### config.mk
export PLATFORM = asap7
export DESIGN_NAME = adc_buffer_producer
export DESIGN_NICKNAME = d
export VERILOG_FILES = /design/src/rtl/adc_buffer_pkg.sv /design/src/rtl/adc_tick_gen.sv /design/src/rtl/adc_buffer_producer.sv
export SDC_FILE = /design/constraint.sdc
export NUM_CORES = 1
export LEC_CHECK = 0
export CORE_MARGIN = 1.2
export CORE_UTILIZATION = 60
export CORNER = BC
export CTS_CLUSTER_DIAMETER = 30
export DETAILED_ROUTE_END_ITERATION = 8
export DONT_BUFFER_PORTS = 1
export PLACE_DENSITY = 0.8
export RECOVER_POWER = 100
export SYNTH_ARGS = -nofsm -noshare
export SYNTH_HDL_FRONTEND = slang
export SYNTH_HIERARCHICAL = 1
export SYNTH_MINIMUM_KEEP_SIZE = 0
export SYNTH_SLANG_ARGS = --single-unit
### constraint.sdc
# times in ps, capacitances in fF
create_clock -name clk -period 620 [get_ports clk]
set_clock_uncertainty 15 [all_clocks]
set_input_delay 0 -clock clk [delete_from_list [all_inputs] [get_ports clk]]
set_output_delay 0 -clock clk [all_outputs]
set_load 1 [all_outputs]
### src/rtl/adc_buffer_pkg.sv
// Shared types and constants for the ADC ring-buffer producer.
package adc_buffer_pkg;

    // Producer FSM encoding; also visible on the top-level debug port.
    typedef enum logic [1:0] {
        ST_IDLE        = 2'd0,
        ST_WAIT_SAMPLE = 2'd1,
        ST_WRITE       = 2'd2
    } adc_state_e;

    // All four byte lanes written for every 32-bit sample.
    localparam logic [3:0] BRAM_WE_ALL = 4'b1111;

    // Width of the dropped/missed sample counter.
    localparam int OVR_CNT_W = 16;

    // Width of one sample / one BRAM word.
    localparam int SAMPLE_W = 32;

    // Increment that sticks at all-ones instead of wrapping.
    function automatic logic [OVR_CNT_W-1:0] sat_inc(input logic [OVR_CNT_W-1:0] v);
        if (v == {OVR_CNT_W{1'b1}}) begin
            return v;
        end
        return v + OVR_CNT_W'(1);
    endfunction

endpackage

### src/rtl/adc_tick_gen.sv
// Sample-rate divider: one-cycle tick every (rate_div + 1) enabled cycles.
module adc_tick_gen #(
    parameter int DIV_BITS = 16
) (
    input  logic                clk,
    input  logic                reset,
    input  logic                enable,
    input  logic [DIV_BITS-1:0] rate_div,
    output logic                tick
);

    logic [DIV_BITS-1:0] cnt_q;
    logic [DIV_BITS-1:0] cnt_d;

    // Next count and tick; '>=' also recovers if rate_div is lowered mid-count.
    always_comb begin
        cnt_d = '0;
        tick  = 1'b0;
        if (enable) begin
            if (cnt_q >= rate_div) begin
                tick  = 1'b1;
                cnt_d = '0;
            end else begin
                cnt_d = cnt_q + DIV_BITS'(1);
            end
        end
    end

    // Divider counter register; starts from zero after reset.
    always_ff @(posedge clk or negedge reset) begin
        if (!reset) begin
            cnt_q <= '0;
        end else begin
            cnt_q <= cnt_d;
        end
    end

endmodule

### src/rtl/adc_buffer_producer.sv
// Virtual ADC producer: samples on divider ticks and writes words into a
// BRAM ring buffer, publishing its write pointer to the consumer side.
//
// Handshake: a sample is transferred in any cycle where sample_ready and
// sample_valid are both 1 on the rising edge. sample_ready never depends on
// sample_valid. When the buffer is full the transferred sample is dropped and
// counted as an overrun.
module adc_buffer_producer
    import adc_buffer_pkg::*;
#(
    parameter int ADC_BITS       = 10,
    parameter int BRAM_ADDR_BITS = 32,
    parameter int DIV_BITS       = 16
) (
    input  logic                      clk,
    input  logic                      reset,
    input  logic                      enable,
    input  logic [DIV_BITS-1:0]       rate_div,
    input  logic [SAMPLE_W-1:0]       sample_in,
    input  logic                      sample_valid,
    output logic                      sample_ready,
    input  logic [ADC_BITS-1:0]       ADC_buffer_cons_in,
    output logic [ADC_BITS-1:0]       ADC_buffer_prod_out,
    output logic [BRAM_ADDR_BITS-1:0] bram_addr,
    output logic [SAMPLE_W-1:0]       bram_din,
    output logic                      bram_en,
    output logic [3:0]                bram_we,
    output logic                      full,
    output logic                      empty,
    output logic [OVR_CNT_W-1:0]      overrun_count,
    output logic [1:0]                state_dbg
);

    adc_state_e                state_q;
    adc_state_e                state_d;
    logic [ADC_BITS-1:0]       prod_q;
    logic [ADC_BITS-1:0]       prod_d;
    logic [OVR_CNT_W-1:0]      ovr_q;
    logic [OVR_CNT_W-1:0]      ovr_d;
    logic [BRAM_ADDR_BITS-1:0] addr_q;
    logic [BRAM_ADDR_BITS-1:0] addr_d;
    logic [SAMPLE_W-1:0]       din_q;
    logic [SAMPLE_W-1:0]       din_d;
    logic [ADC_BITS-1:0]       prod_inc;
    logic                      tick;
    logic                      ovr_event;

    adc_tick_gen #(
        .DIV_BITS (DIV_BITS)
    ) u_tick_gen (
        .clk      (clk),
        .reset    (reset),
        .enable   (enable),
        .rate_div (rate_div),
        .tick     (tick)
    );

    // Ring status: one slot is kept empty so full and empty are distinct.
    assign prod_inc = prod_q + ADC_BITS'(1);
    assign full     = (prod_inc == ADC_buffer_cons_in);
    assign empty    = (prod_q == ADC_buffer_cons_in);

    assign ADC_buffer_prod_out = prod_q;
    assign bram_addr           = addr_q;
    assign bram_din            = din_q;
    assign overrun_count       = ovr_q;
    assign state_dbg           = state_q;

    // FSM next state, BRAM strobes and overrun accounting.
    // Address and data are loaded at acceptance so they are stable for the
    // whole WRITE cycle and simply hold afterwards.
    always_comb begin
        state_d      = state_q;
        prod_d       = prod_q;
        ovr_d        = ovr_q;
        addr_d       = addr_q;
        din_d        = din_q;
        sample_ready = 1'b0;
        bram_en      = 1'b0;
        bram_we      = '0;
        ovr_event    = 1'b0;

        case (state_q)
            ST_IDLE: begin
                if (tick) begin
                    state_d = ST_WAIT_SAMPLE;
                end
            end
            ST_WAIT_SAMPLE: begin
                if (!enable) begin
                    state_d = ST_IDLE;
                end else begin
                    sample_ready = 1'b1;
                    if (sample_valid) begin
                        if (full) begin
                            ovr_event = 1'b1;
                            state_d   = ST_IDLE;
                        end else begin
                            addr_d  = BRAM_ADDR_BITS'({prod_q, 2'b00});
                            din_d   = sample_in;
                            state_d = ST_WRITE;
                        end
                    end
                end
            end
            ST_WRITE: begin
                bram_en = 1'b1;
                bram_we = BRAM_WE_ALL;
                prod_d  = prod_inc;
                state_d = ST_IDLE;
            end
            default: begin
                state_d = ST_IDLE;
            end
        endcase

        // A tick while busy is a missed sample; merged with a full drop.
        if (tick && (state_q != ST_IDLE)) begin
            ovr_event = 1'b1;
        end
        if (ovr_event) begin
            ovr_d = sat_inc(ovr_q);
        end
    end

    // State, pointer, counter and BRAM output registers.
    always_ff @(posedge clk or negedge reset) begin
        if (!reset) begin
            state_q <= ST_IDLE;
            prod_q  <= '0;
            ovr_q   <= '0;
            addr_q  <= '0;
            din_q   <= '0;
        end else begin
            state_q <= state_d;
            prod_q  <= prod_d;
            ovr_q   <= ovr_d;
            addr_q  <= addr_d;
            din_q   <= din_d;
        end
    end

endmodule

==> out/qor.tcl, run 1 <==
set qor(gp_congestion) 0.5370
set qor(worstPathMaxFanout) 43
set qor(antenna_cells_inserted) 0
set qor(worst_hold_end) {u_tick_gen/cnt_q[3]}
set qor(drt_pre_antenna_iters) 4
set qor(fillerInstances) 456
set qor(max_slew.worst_pin.slew_ps) 317.6
set qor(synth.area.top_cells) {DFFASRHQNx1, XNOR2x2, AO21x1}
set qor(cts.sink_count) 86
set qor(sw_frac_of_total) 0.3447
set qor(grtUsageTotal) 0.1089
set qor(h-tree-depth) 3
set qor(worstPathArrival_ps) 505
set qor(cts-buffers-inserted) 9
set qor(hold_depth) 4
set qor(grt_pass1_vias) 5207
set qor(peakVddDrop_v) 0.001730
set qor(hold_class) {in2reg}
set qor(status) {finished, final reports clean}
set qor(die_x_um) 13.35
set qor(finalSetupViolations) 0
set qor(postLayoutCoreUtil) 0.8069
set qor(kind_of_capture_point_of_the_worst_setup_path) {flop}
set qor(worst_setup_path_start_kind) {flop}
set qor(setup.reg_to_reg.worst_slack_ps) 146
set qor(grt_first_pass_wirelength_mm) 2.531
set qor(routed_wire_length_mm) 1.932
set qor(fp.dieArea_um2) 178.2
set qor(synth_top_cell_area_share) 0.4533
set qor(post_synth_instance_area_um2) 71.92
set qor(finalSetupTns_ps) 0
set qor(detail_route.iter0.violations) 140
set qor(period_needed_ps) 473.9
set qor(ioPinCount) 162
set qor(remaining_drc_errors) 0
set qor(netlist.top_cell.by_area) {DFFASRHQNx1}
set qor(final-max-slew-violation-count) 0
set qor(path_class) {reg2reg}
set qor(clock_path_buffers) 2
set qor(clk_transition_reported_paths_ps) 21
set qor(r2r-end) {bram_din[25]}
set qor(dp_hpwl_mm) 1.017
set qor(timing_hold_violations_final) 0
set qor(clk_latency_ps) 49
set qor(core_area_um2) 114.3
set qor(area_growth_pct) 28.22
set qor(vias) 5939
set qor(synth_seq_cells) 86
set qor(yosysUniqueCellTypes) 40
set qor(fp.dieH_um) 13.35
set qor(rr_startpoint) {ADC_buffer_prod_out[0]}
set qor(netSwitchingPower_mw) 0.1032
set qor(initial_utilization) 0.6293
set qor(clk_root_buffer_cell) {BUFx4}
set qor(synthesis.instances) 502
set qor(tritoncts_clock_tree) {done}
set qor(grt_start_max_net_pins) 87
set qor(timing.slew.headroom) 0.007559
set qor(required_ps) 651
set qor(portBuffers) 0
set qor(fp-row-count) 39
set qor(post_drt_wl_per_cell_um) 2.221
set qor(layout-drive-gt1-share) 0.4798
set qor(seq_area_frac_synth) 0.4533
set qor(power.combinational.fraction) 0.133
set qor(hold_path_startpoint) {rate_div[15]}
set qor(power_frac_clock) 0.448
set qor(final_antenna_net_count) 0
set qor(fmax_mhz) 2110
set qor(synth_warnings) 33
set qor(post_drt_via_cell_ratio) 6.826
set qor(grt_remaining_overflow) 0
set qor(max_cap_viol_count) 0
set qor(post-route-period-util) 0.7644
set qor(p_leak_nw) 52.06
set qor(sequentialPowerShare) 0.419
set qor(internal-power_mw) 0.1962
set qor(pwr_density_cell_mw_per_mm2) 3248
set qor(rsz_0062_raised_after_global_routing) {false}
set qor(synth_area_per_cell_um2) 0.1433
set qor(cts_setup_buffers) 0
set qor(rr_worst_depth) 10
set qor(fin_nets) 849
critical path, cell delays in order (launching register included):
cell	delay, ps
DFFASRHQNx1	64
OR4x1	50
OR5x1	41
XNOR2x1	10
AND5x1	31
AO31x2	47
INVx1	109
AO21x1	38
BUFx2	15
BUFx2	13
BUFx2	13
cells by family after synthesis:
logic type,count (synthesis),share of synthesized area
AOI/OAI and AO/OA,78,0.1127
xor gates and xnor gates,49,0.1107
adders and majority gates,3,0.005473
other,3,0.001824
buffers and inverters,127,0.1054
DFF,86,0.4533
and+or+nand+nor,156,0.2106
Yosys cell counts:
| cell type | number |
|---|---|
| DFFASRHQNx1 | 86 |
| INVx1 | 78 |
| AO21x1 | 40 |
| AND2x2 | 39 |
| BUFx2 | 38 |
| XNOR2x2 | 26 |
| OR2x2 | 18 |
| OA21x2 | 16 |
| XOR2x2 | 16 |
| OR3x1 | 15 |
| NAND2x1 | 12 |
| AND3x1 | 11 |
| AND4x2 | 11 |
| NOR2x1 | 9 |
| OAI21x1 | 8 |
| OR5x1 | 8 |
| AND5x1 | 7 |
| XNOR2x1 | 7 |
| AND3x2 | 6 |
| AND4x1 | 6 |
| BUFx6f | 5 |
| AO32x1 | 3 |
| AOI21x1 | 3 |
| MAJx2 | 3 |
| NAND3x1 | 3 |
| OA211x2 | 3 |
| OR4x1 | 3 |
| OR4x2 | 3 |
| AO31x2 | 2 |
| BUFx3 | 2 |
| INVx2 | 2 |
| NOR3x1 | 2 |
| OA22x2 | 2 |
| OR3x2 | 2 |
| TIEHIx1 | 2 |
| AO211x2 | 1 |
| BUFx12f | 1 |
| BUFx4f | 1 |
| OR3x4 | 1 |
| TIELOx1 | 1 |
how the worst max path moves through the flow:
stage	startpoint	end	slack, ps	cells after the start
4_1_cts	ADC_buffer_prod_out[0]	bram_din[4]	204	10
5_1_grt	ADC_buffer_prod_out[0]	bram_din[3]	133	10
3_5_place_dp	ADC_buffer_prod_out[1]	bram_addr[6]	237	7
6_report	ADC_buffer_prod_out[0]	bram_din[25]	146	10
3_3_place_gp	ADC_buffer_prod_out[0]	bram_addr[4]	242	7
2_1_floorplan	u_tick_gen/cnt_q[12]	overrun_count[1]	291	11
per-stage QoR:
| stage | hold slack, ps | total power, mW | cells | cell area (µm²) | setup WS, ps |
|---|---|---|---|---|---|
| detailed placement | -24.05 | 0.1466 | 638 | 74.74 | 236.7 |
| global placement | -24.91 | 0.1463 | 638 | 74.74 | 241.9 |
| floorplan | -31.90 | 0.1497 | 607 | 76.52 | 291.1 |
| CTS | -42.32 | 0.2882 | 786 | 86.24 | 203.8 |
| global route | 0.06147 | 0.3055 | 870 | 92.22 | 133.1 |
| finish | 0.9798 | 0.2995 | 870 | 92.22 | 146.1 |
flip-flops by register name, indices dropped and copies added, names as in the netlist:
register             cells
bram_din                32
overrun_count           16
u_tick_gen/cnt_q        16
ADC_buffer_prod_out     10
bram_addr               10
state_dbg                2
area by class of cell:
cell class | instances | area (µm²) | area share
Tap cell | 78 | 2.274 | 0.02466
Multi-Input combinational cell | 286 | 31.59 | 0.3426
Sequential cell | 86 | 32.60 | 0.3535
Inverter | 80 | 3.499 | 0.03794
Timing Repair Buffer | 216 | 15.85 | 0.1719
Tie cell | 108 | 4.724 | 0.05123
Clock buffer | 10 | 1.152 | 0.01249
Clock inverter | 6 | 0.5249 | 0.005692
per-layer routing:
layer	track usage	wire, µm
M2	0.2127	536
M3	0.2224	971
M4	0.05257	287
M5	0.04837	137
M6	0	0
M7	0	0
power by group through the flow:
stage	logic, mW	clock network [mW]	registers [mW]
3_3_place_gp	0.0169	0	0.129
2_1_floorplan	0.0207	0	0.129
4_1_cts	0.0323	0.131	0.125
6_report	0.0400	0.134	0.125
5_1_grt	0.0417	0.138	0.125
3_5_place_dp	0.0172	0	0.129
layout by cell type (no fill, tap or decap), types with 2 or more instances in the layout:
cell / count
AND2x2: 39
AND3x1: 12
AND3x2: 5
AND4x1: 6
AND4x2: 11
AND5x1: 7
AO21x1: 40
AO31x2: 2
AO32x1: 3
AOI21x1: 3
BUFx2: 215
BUFx4: 9
DFFASRHQNx1: 86
INVx1: 80
INVx3: 3
INVx5: 3
MAJx2: 3
NAND2x1: 12
NAND3x1: 3
NOR2x1: 9
NOR3x1: 2
OA211x2: 3
OA21x2: 16
OA22x2: 2
OAI21x1: 8
OR2x2: 18
OR3x1: 15
OR3x2: 2
OR4x1: 3
OR4x2: 3
OR5x1: 8
TIEHIx1: 86
TIELOx1: 22
XNOR2x1: 7
XNOR2x2: 26
XOR2x2: 16
repair_timing:
action                                  CTS  global route
hold endpoints to repair                136            23
hold buffers                            132            84
endpoints found under the setup margin    0             0
Power figures use the tool's default switching activity.
==> run 2, diff against run 1 <==
CORE_UTILIZATION = 57   (was 60)
clock period = 390 ps   (was 620 ps; I/O delays follow)
==> run 2 against run 1 <==
  * Routed wire length fell by 8.5%
  * Clock power rose by 62%
  * Sequential power rose by 60%
  * Sequential cell count did not move
  * Power rose by 60%
  * First-iteration DRC count rose by 2.1%
  * Die area rose by 4.3%
  * Utilization fell by 5.7 points
  * Via count fell by 4.2%
  * Critical path depth rose by 1
  * Cell count rose by 0.80%
  * Count of clock-buffer cells in the layout rose by 2
  * Critical endpoint is now bram_din[10]
==> out/qor.tcl, run 2 (synthesis results as in run 1) <==
set qor(vias) 5692 ;# -4.2%
set qor(cts.sink_count) 86 ;# unchanged
set qor(worst_setup_path_start_kind) {flop}
set qor(setup.worst_path.start) {ADC_buffer_prod_out[1]}
set qor(preCtsSetupSlack_ps) 50.01 ;# -186.7 ps
set qor(gp_congestion) 0.5370 ;# unchanged
set qor(clk_transition_reported_paths_ps) 21 ;# about the same
set qor(kind_of_capture_point_of_the_worst_setup_path) {flop}
set qor(rr_startpoint) {ADC_buffer_prod_out[1]}
set qor(post_drt_wl_per_cell_um) 2.016 ;# -9.2%
set qor(area_growth_pct) 29.03
set qor(register_area_um2) 32.60 ;# unchanged
set qor(rsz_0062_raised_after_global_routing) {false}
set qor(finalSetupTns_ps) 0 ;# unchanged
set qor(peakVddDrop_v) 0.004067 ;# +140%
set qor(max_slew.worst_pin.slew_ps) 300.0 ;# -17.59 ps
set qor(die_x_um) 13.63 ;# +2.1%
set qor(fp.dieArea_um2) 185.9 ;# +4.3%
set qor(tritoncts_clock_tree) {done}
set qor(multi_input_area_um2) 31.59 ;# unchanged
set qor(path_class) {reg2reg}
set qor(ioPinCount) 162 ;# unchanged
set qor(grt_start_max_net_pins) 87 ;# unchanged
set qor(worstPathArrival_ps) 390 ;# -115 ps
set qor(clock_path_buffers) 2 ;# unchanged
set qor(cts-buffers-inserted) 9 ;# unchanged
set qor(clk_root_buffer_cell) {BUFx4}
set qor(grt-busiest-layer) {M3}
set qor(largest_reg_flops) 32 ;# unchanged
set qor(period_needed_ps) 370.6 ;# -103.4 ps
set qor(hold_class) {in2reg}
set qor(final_cell_count_no_fill) 877 ;# +0.80%
set qor(routed_wire_length_mm) 1.768 ;# -8.5%
set qor(layout.cells.most_common_list) {BUFx2, DFFASRHQNx1, TIEHIx1}
set qor(required_ps) 409 ;# -242 ps
set qor(post_drt_via_cell_ratio) 6.490 ;# -4.9%
set qor(groute.layer.m3.usage) 0.2212 ;# -0.001171
set qor(pwr_density_cell_mw_per_mm2) 5164 ;# +59%
set qor(fmax_mhz) 2699 ;# +28%
set qor(remaining_drc_errors) 0 ;# unchanged
set qor(core_area_um2) 123.7 ;# +8.3%
set qor(hold_path_startpoint) {rate_div[15]}
set qor(globalRoutem2Util) 0.1999 ;# -0.01279
set qor(postLayoutSetupSlackWorst_ps) 19.44 ;# -126.6 ps
set qor(fp-row-count) 41 ;# +5.1%
set qor(clk_latency_ps) 48 ;# about the same
set qor(post-route-period-util) 0.9502 ;# +0.1858
set qor(cts_setup_buffers) 0 ;# unchanged
set qor(fillerInstances) 537 ;# +18%
set qor(layout.cells.most_common) {BUFx2}
set qor(grtUsageTotal) 0.1026 ;# -0.006335
set qor(portBuffers) 0 ;# unchanged
set qor(p_leak_nw) 52.80 ;# +1.4%
set qor(grt.m4_usage) 0.05026 ;# -0.002312
set qor(initial_utilization) 0.5812 ;# -0.04804
set qor(h-tree-depth) 3 ;# unchanged
set qor(fin_nets) 854 ;# +0.59%
set qor(timing_hold_violations_final) 0 ;# unchanged
set qor(grt_remaining_overflow) 0 ;# unchanged
set qor(finalSetupViolations) 0 ;# unchanged
set qor(dp_hpwl_mm) 1.045 ;# +2.8%
set qor(final-max-slew-violation-count) 0 ;# unchanged
set qor(hold-worst-slack_ps) 4.502 ;# +3.523 ps
set qor(fp.dieH_um) 13.63 ;# +2.1%
set qor(grt_first_pass_wirelength_mm) 2.419 ;# -4.4%
set qor(layout-drive-gt1-share) 0.4830 ;# +0.003221
set qor(placed_cells_incl_taps) 646 ;# +1.3%
set qor(max_cap_viol_count) 0 ;# unchanged
set qor(detail_route.iter0.violations) 143 ;# +2.1%
set qor(timing.slew.headroom) 0.06253 ;# +0.05497
set qor(final_antenna_net_count) 0 ;# unchanged
set qor(drt_pre_antenna_iters) 4 ;# unchanged
set qor(status) {finished, final reports clean}
set qor(antenna_cells_inserted) 0 ;# unchanged
set qor(worstPathMaxFanout) 42 ;# -2.3%
set qor(grt_pass1_vias) 5044 ;# -3.1%
[run 2: cell types whose count changed in the layout (fill, tap and decap cells not counted), sizes merged]
cell	change
INV	-4
BUF	+7
[run 2: worst max-delay path, stage by stage (launching register included)]
cell and delay, ps:
DFFASRHQNx1 62, OR4x1 50, OR5x1 41, XNOR2x1 10, AND5x1 32, AO31x2 19, BUFx3 33, AND2x2 27
AO21x1 13, BUFx2 13, BUFx2 12, BUFx2 12
[run 2: area by class of cell]
| class | count | share of cell area |
|---|---|---|
| clock buffer | 12 | 0.01681 |
| clock inverter | 2 | 0.001885 |
| inverter | 80 | 0.03786 |
| multi-input combinational | 286 | 0.3405 |
| sequential | 86 | 0.3513 |
| tap | 82 | 0.02577 |
| tie | 108 | 0.05090 |
| timing repair buffer | 221 | 0.1750 |
[run 2: metal layers]
| metal | part of all wire | routed length, µm |
|---|---|---|
| M7 | 0 | 0 |
| M6 | 0 | 0 |
| M4 | 0.14 | 254 |
| M3 | 0.51 | 896 |
| M2 | 0.28 | 500 |
| M5 | 0.066 | 116 |
[run 2: power by group]
group,total (mW),switching [mW],internal (mW)
logic,0.0625,0.0312,0.0313
clock network,0.217,0.112,0.105
registers,0.200,0.00210,0.198
[run 2: what timing repair did]
item,4_1_cts,5_1_grt
hold buffers,135,82
hold endpoints to repair,147,21
endpoints found under the setup margin,0,0
[run 2: final timing paths]
check / slack, ps / cells past startpoint / endpoint
min in group asynchronous: 53 / 6 / u_tick_gen/cnt_q[10]
worst min-delay path: 5 / 4 / u_tick_gen/cnt_q[12]
worst max register to register: 19 / 11 / bram_din[10]
max in group asynchronous: 246 / 6 / bram_din[19]
worst min register to register: 25 / 1 / overrun_count[15]
worst max-delay path: 19 / 11 / bram_din[10]
[run 2: per-stage QoR]
step	cell area (µm²)	util	power, mW
after global routing	92.80	0.7500	0.4913
after detailed placement	75.26	0.6082	0.2330
after floorplan	76.52	-	0.2379
after CTS	87.04	0.7034	0.4682
final	92.80	0.7500	0.4792
after global placement	75.26	0.6082	0.2326
==> run 3, diff against run 2 <==
PLACE_DENSITY = default   (was 0.8)
PLACE_DENSITY_LB_ADDON = 0.25   (was default)
==> run 3 against run 2 <==
  * Sequential cell count unchanged
  * Highest routed layer unchanged
  * Sequential power about the same
  * Combinational power about the same
  * Cell count unchanged
  * Critical endpoint is now bram_din[16]
  * Fmax down 1.9%
  * Routed wire length up 2.4%
  * Via count down 0.63%
  * Worst hold slack worse by 1.7 ps
  * Largest power group unchanged
  * Register-to-register slack worse by 7 ps
  * First-iteration DRC count down 20%
  * Sequential share of layout area about the same
==> out/qor.tcl, run 3 (synthesis results as in run 1) <==
set qor(total_power_mw) 0.4759 ;# -0.69%
set qor(period_needed_ps) 377.9 ;# +7.326 ps
set qor(largest_reg_flops) 32 ;# unchanged
set qor(sequentialPowerShare) 0.420 ;# +0.003
set qor(peakVddDrop_v) 0.003404 ;# -16%
set qor(grt_start_max_net_pins) 87 ;# unchanged
set qor(cts_hold_buf) 134 ;# -0.74%
set qor(gp_congestion) 0.5421 ;# +0.95%
set qor(grt_first_pass_wirelength_mm) 2.424 ;# +0.21%
set qor(kind_of_capture_point_of_the_worst_setup_path) {flop}
set qor(worst_setup_path_start_kind) {flop}
set qor(postLayoutSetupSlackWorst_ps) 12.12 ;# -7.326 ps
set qor(fin_nets) 854 ;# unchanged
set qor(route.layer.m2.wl_um) 515 ;# +3.0%
set qor(p_leak_nw) 52.72 ;# -0.15%
set qor(drt_pre_antenna_iters) 4 ;# unchanged
set qor(clk_transition_reported_paths_ps) 19 ;# -2 ps
set qor(internal-power_mw) 0.3280 ;# -1.7%
set qor(antenna_cells_inserted) 0 ;# unchanged
set qor(wl_m4_um) 247 ;# -2.8%
set qor(fp-row-count) 41 ;# unchanged
set qor(postLayoutCoreUtil) 0.7491 ;# -0.0008250
set qor(initial_utilization) 0.5812 ;# unchanged
set qor(worstPathMaxFanout) 25 ;# -40%
set qor(cts_setup_buffers) 0 ;# unchanged
set qor(sw_frac_of_total) 0.3107 ;# +0.006735
set qor(max_cap_viol_count) 0 ;# unchanged
set qor(core_area_um2) 123.7 ;# unchanged
set qor(final_design_area_no_fill_um2) 92.70 ;# -0.11%
set qor(final_antenna_net_count) 0 ;# unchanged
set qor(grt_remaining_overflow) 0 ;# unchanged
set qor(layout.cells.most_common_list) {BUFx2, DFFASRHQNx1, TIEHIx1}
set qor(post_drt_via_cell_ratio) 6.449 ;# -0.63%
set qor(power_frac_clock) 0.448 ;# -0.005
set qor(finalSetupTns_ps) 0 ;# unchanged
set qor(remaining_drc_errors) 0 ;# unchanged
set qor(rsz_0062_raised_after_global_routing) {false}
set qor(netSwitchingPower_mw) 0.1479 ;# +1.5%
set qor(layout-drive-gt1-share) 0.4830 ;# unchanged
set qor(timing.slew.headroom) 0.09169 ;# +0.02916
set qor(power.combinational.fraction) 0.132 ;# about the same
set qor(layout.cells.most_common) {BUFx2}
set qor(cts-buffers-inserted) 9 ;# unchanged
set qor(detailed_place.area_um2) 75.29 ;# about the same
set qor(fp.dieH_um) 13.63 ;# unchanged
set qor(pwr_density_cell_mw_per_mm2) 5134 ;# -0.58%
set qor(grtUsageTotal) 0.1037 ;# +0.001104
set qor(required_ps) 421 ;# +12 ps
set qor(preCtsSetupSlack_ps) 50.55 ;# +0.5358 ps
set qor(post_drt_wl_per_cell_um) 2.064 ;# +2.4%
set qor(clock_path_buffers) 2 ;# unchanged
set qor(vias) 5656 ;# -0.63%
set qor(tritoncts_clock_tree) {done}
set qor(die_x_um) 13.63 ;# unchanged
set qor(h-tree-depth) 3 ;# unchanged
set qor(max_slew.worst_pin.slew_ps) 290.7 ;# -9.332 ps
set qor(post-route-period-util) 0.9689 ;# +0.01878
set qor(cts.sink_count) 86 ;# unchanged
set qor(worstPathArrival_ps) 409 ;# +19 ps
set qor(hold_class) {in2reg}
set qor(fmax_mhz) 2646 ;# -1.9%
set qor(portBuffers) 0 ;# unchanged
set qor(finalSetupViolations) 0 ;# unchanged
set qor(clk_latency_ps) 48 ;# about the same
set qor(ioPinCount) 162 ;# unchanged
set qor(routed_wire_length_mm) 1.810 ;# +2.4%
set qor(path_class) {reg2reg}
set qor(fp.dieArea_um2) 185.9 ;# unchanged
set qor(detail_route.iter0.violations) 115 ;# -20%
set qor(dr_wl_m3_um) 913 ;# +1.9%
set qor(clk_root_buffer_cell) {BUFx4}
set qor(final-max-slew-violation-count) 0 ;# unchanged
set qor(grt_pass1_vias) 5027 ;# -0.34%
set qor(dp_hpwl_mm) 1.023 ;# -2.1%
set qor(area_growth_pct) 28.89
set qor(status) {finished, final reports clean}
set qor(timing_hold_violations_final) 0 ;# unchanged
-- run 3: layer usage --
layer,global-route usage,share of wire,vias to the layer above
M2,0.1924,0.28,3007
M3,0.2125,0.50,461
M5,0.04838,0.074,0
M4,0.05853,0.14,122
M7,0,0,-
M6,0,0,0
M1,-,-,2066
-- run 3: stage by stage --
stage / hold slack [ps] / std cells
2_1_floorplan: -31.90 / 607
3_3_place_gp: -23.99 / 647
3_5_place_dp: -24.02 / 647
4_1_cts: -41.98 / 795
5_1_grt: 0.6951 / 877
6_report: 2.780 / 877
-- run 3: worst paths after layout --
path / start / end / slack, ps / cells past startpoint
min in group asynchronous: reset / u_tick_gen/cnt_q[10] / 56 / 6
hold / removal: sample_valid / bram_addr[9] / 3 / 5
setup / recovery: ADC_buffer_prod_out[0] / bram_din[16] / 12 / 11
hold reg to reg: overrun_count[15] / overrun_count[15] / 25 / 1
max in group asynchronous: reset / overrun_count[2] / 246 / 6
setup reg to reg: ADC_buffer_prod_out[0] / bram_din[16] / 12 / 11
-- run 3: power groups by stage --
stage | combinational, mW | clock [mW] | sequential [mW]
2_1_floorplan | 0.0329 | 0 | 0.205
3_3_place_gp | 0.0269 | 0 | 0.206
3_5_place_dp | 0.0271 | 0 | 0.206
4_1_cts | 0.0516 | 0.212 | 0.200
5_1_grt | 0.0657 | 0.224 | 0.200
6_report | 0.0628 | 0.213 | 0.200
-- run 3: area by class of cell --
class | count | area [µm²]
Inverter | 80 | 3.514
Clock inverter | 2 | 0.1895
Fill cell | 537 | 31.04
Sequential cell | 86 | 32.60
Clock buffer | 12 | 1.502
Tap cell | 82 | 2.391
Tie cell | 108 | 4.724
Multi-Input combinational cell | 286 | 31.59
Timing Repair Buffer | 221 | 16.18
-- run 3: critical path, stage by stage (launching register included) --
cell and delay (ps):
DFFASRHQNx1 63, OR4x1 50, OR5x1 41, XNOR2x1 10, AND5x1 32, AO31x2 41
INVx2 11, BUFx2 35, AO21x1 24, BUFx2 15, BUFx2 13, BUFx2 13
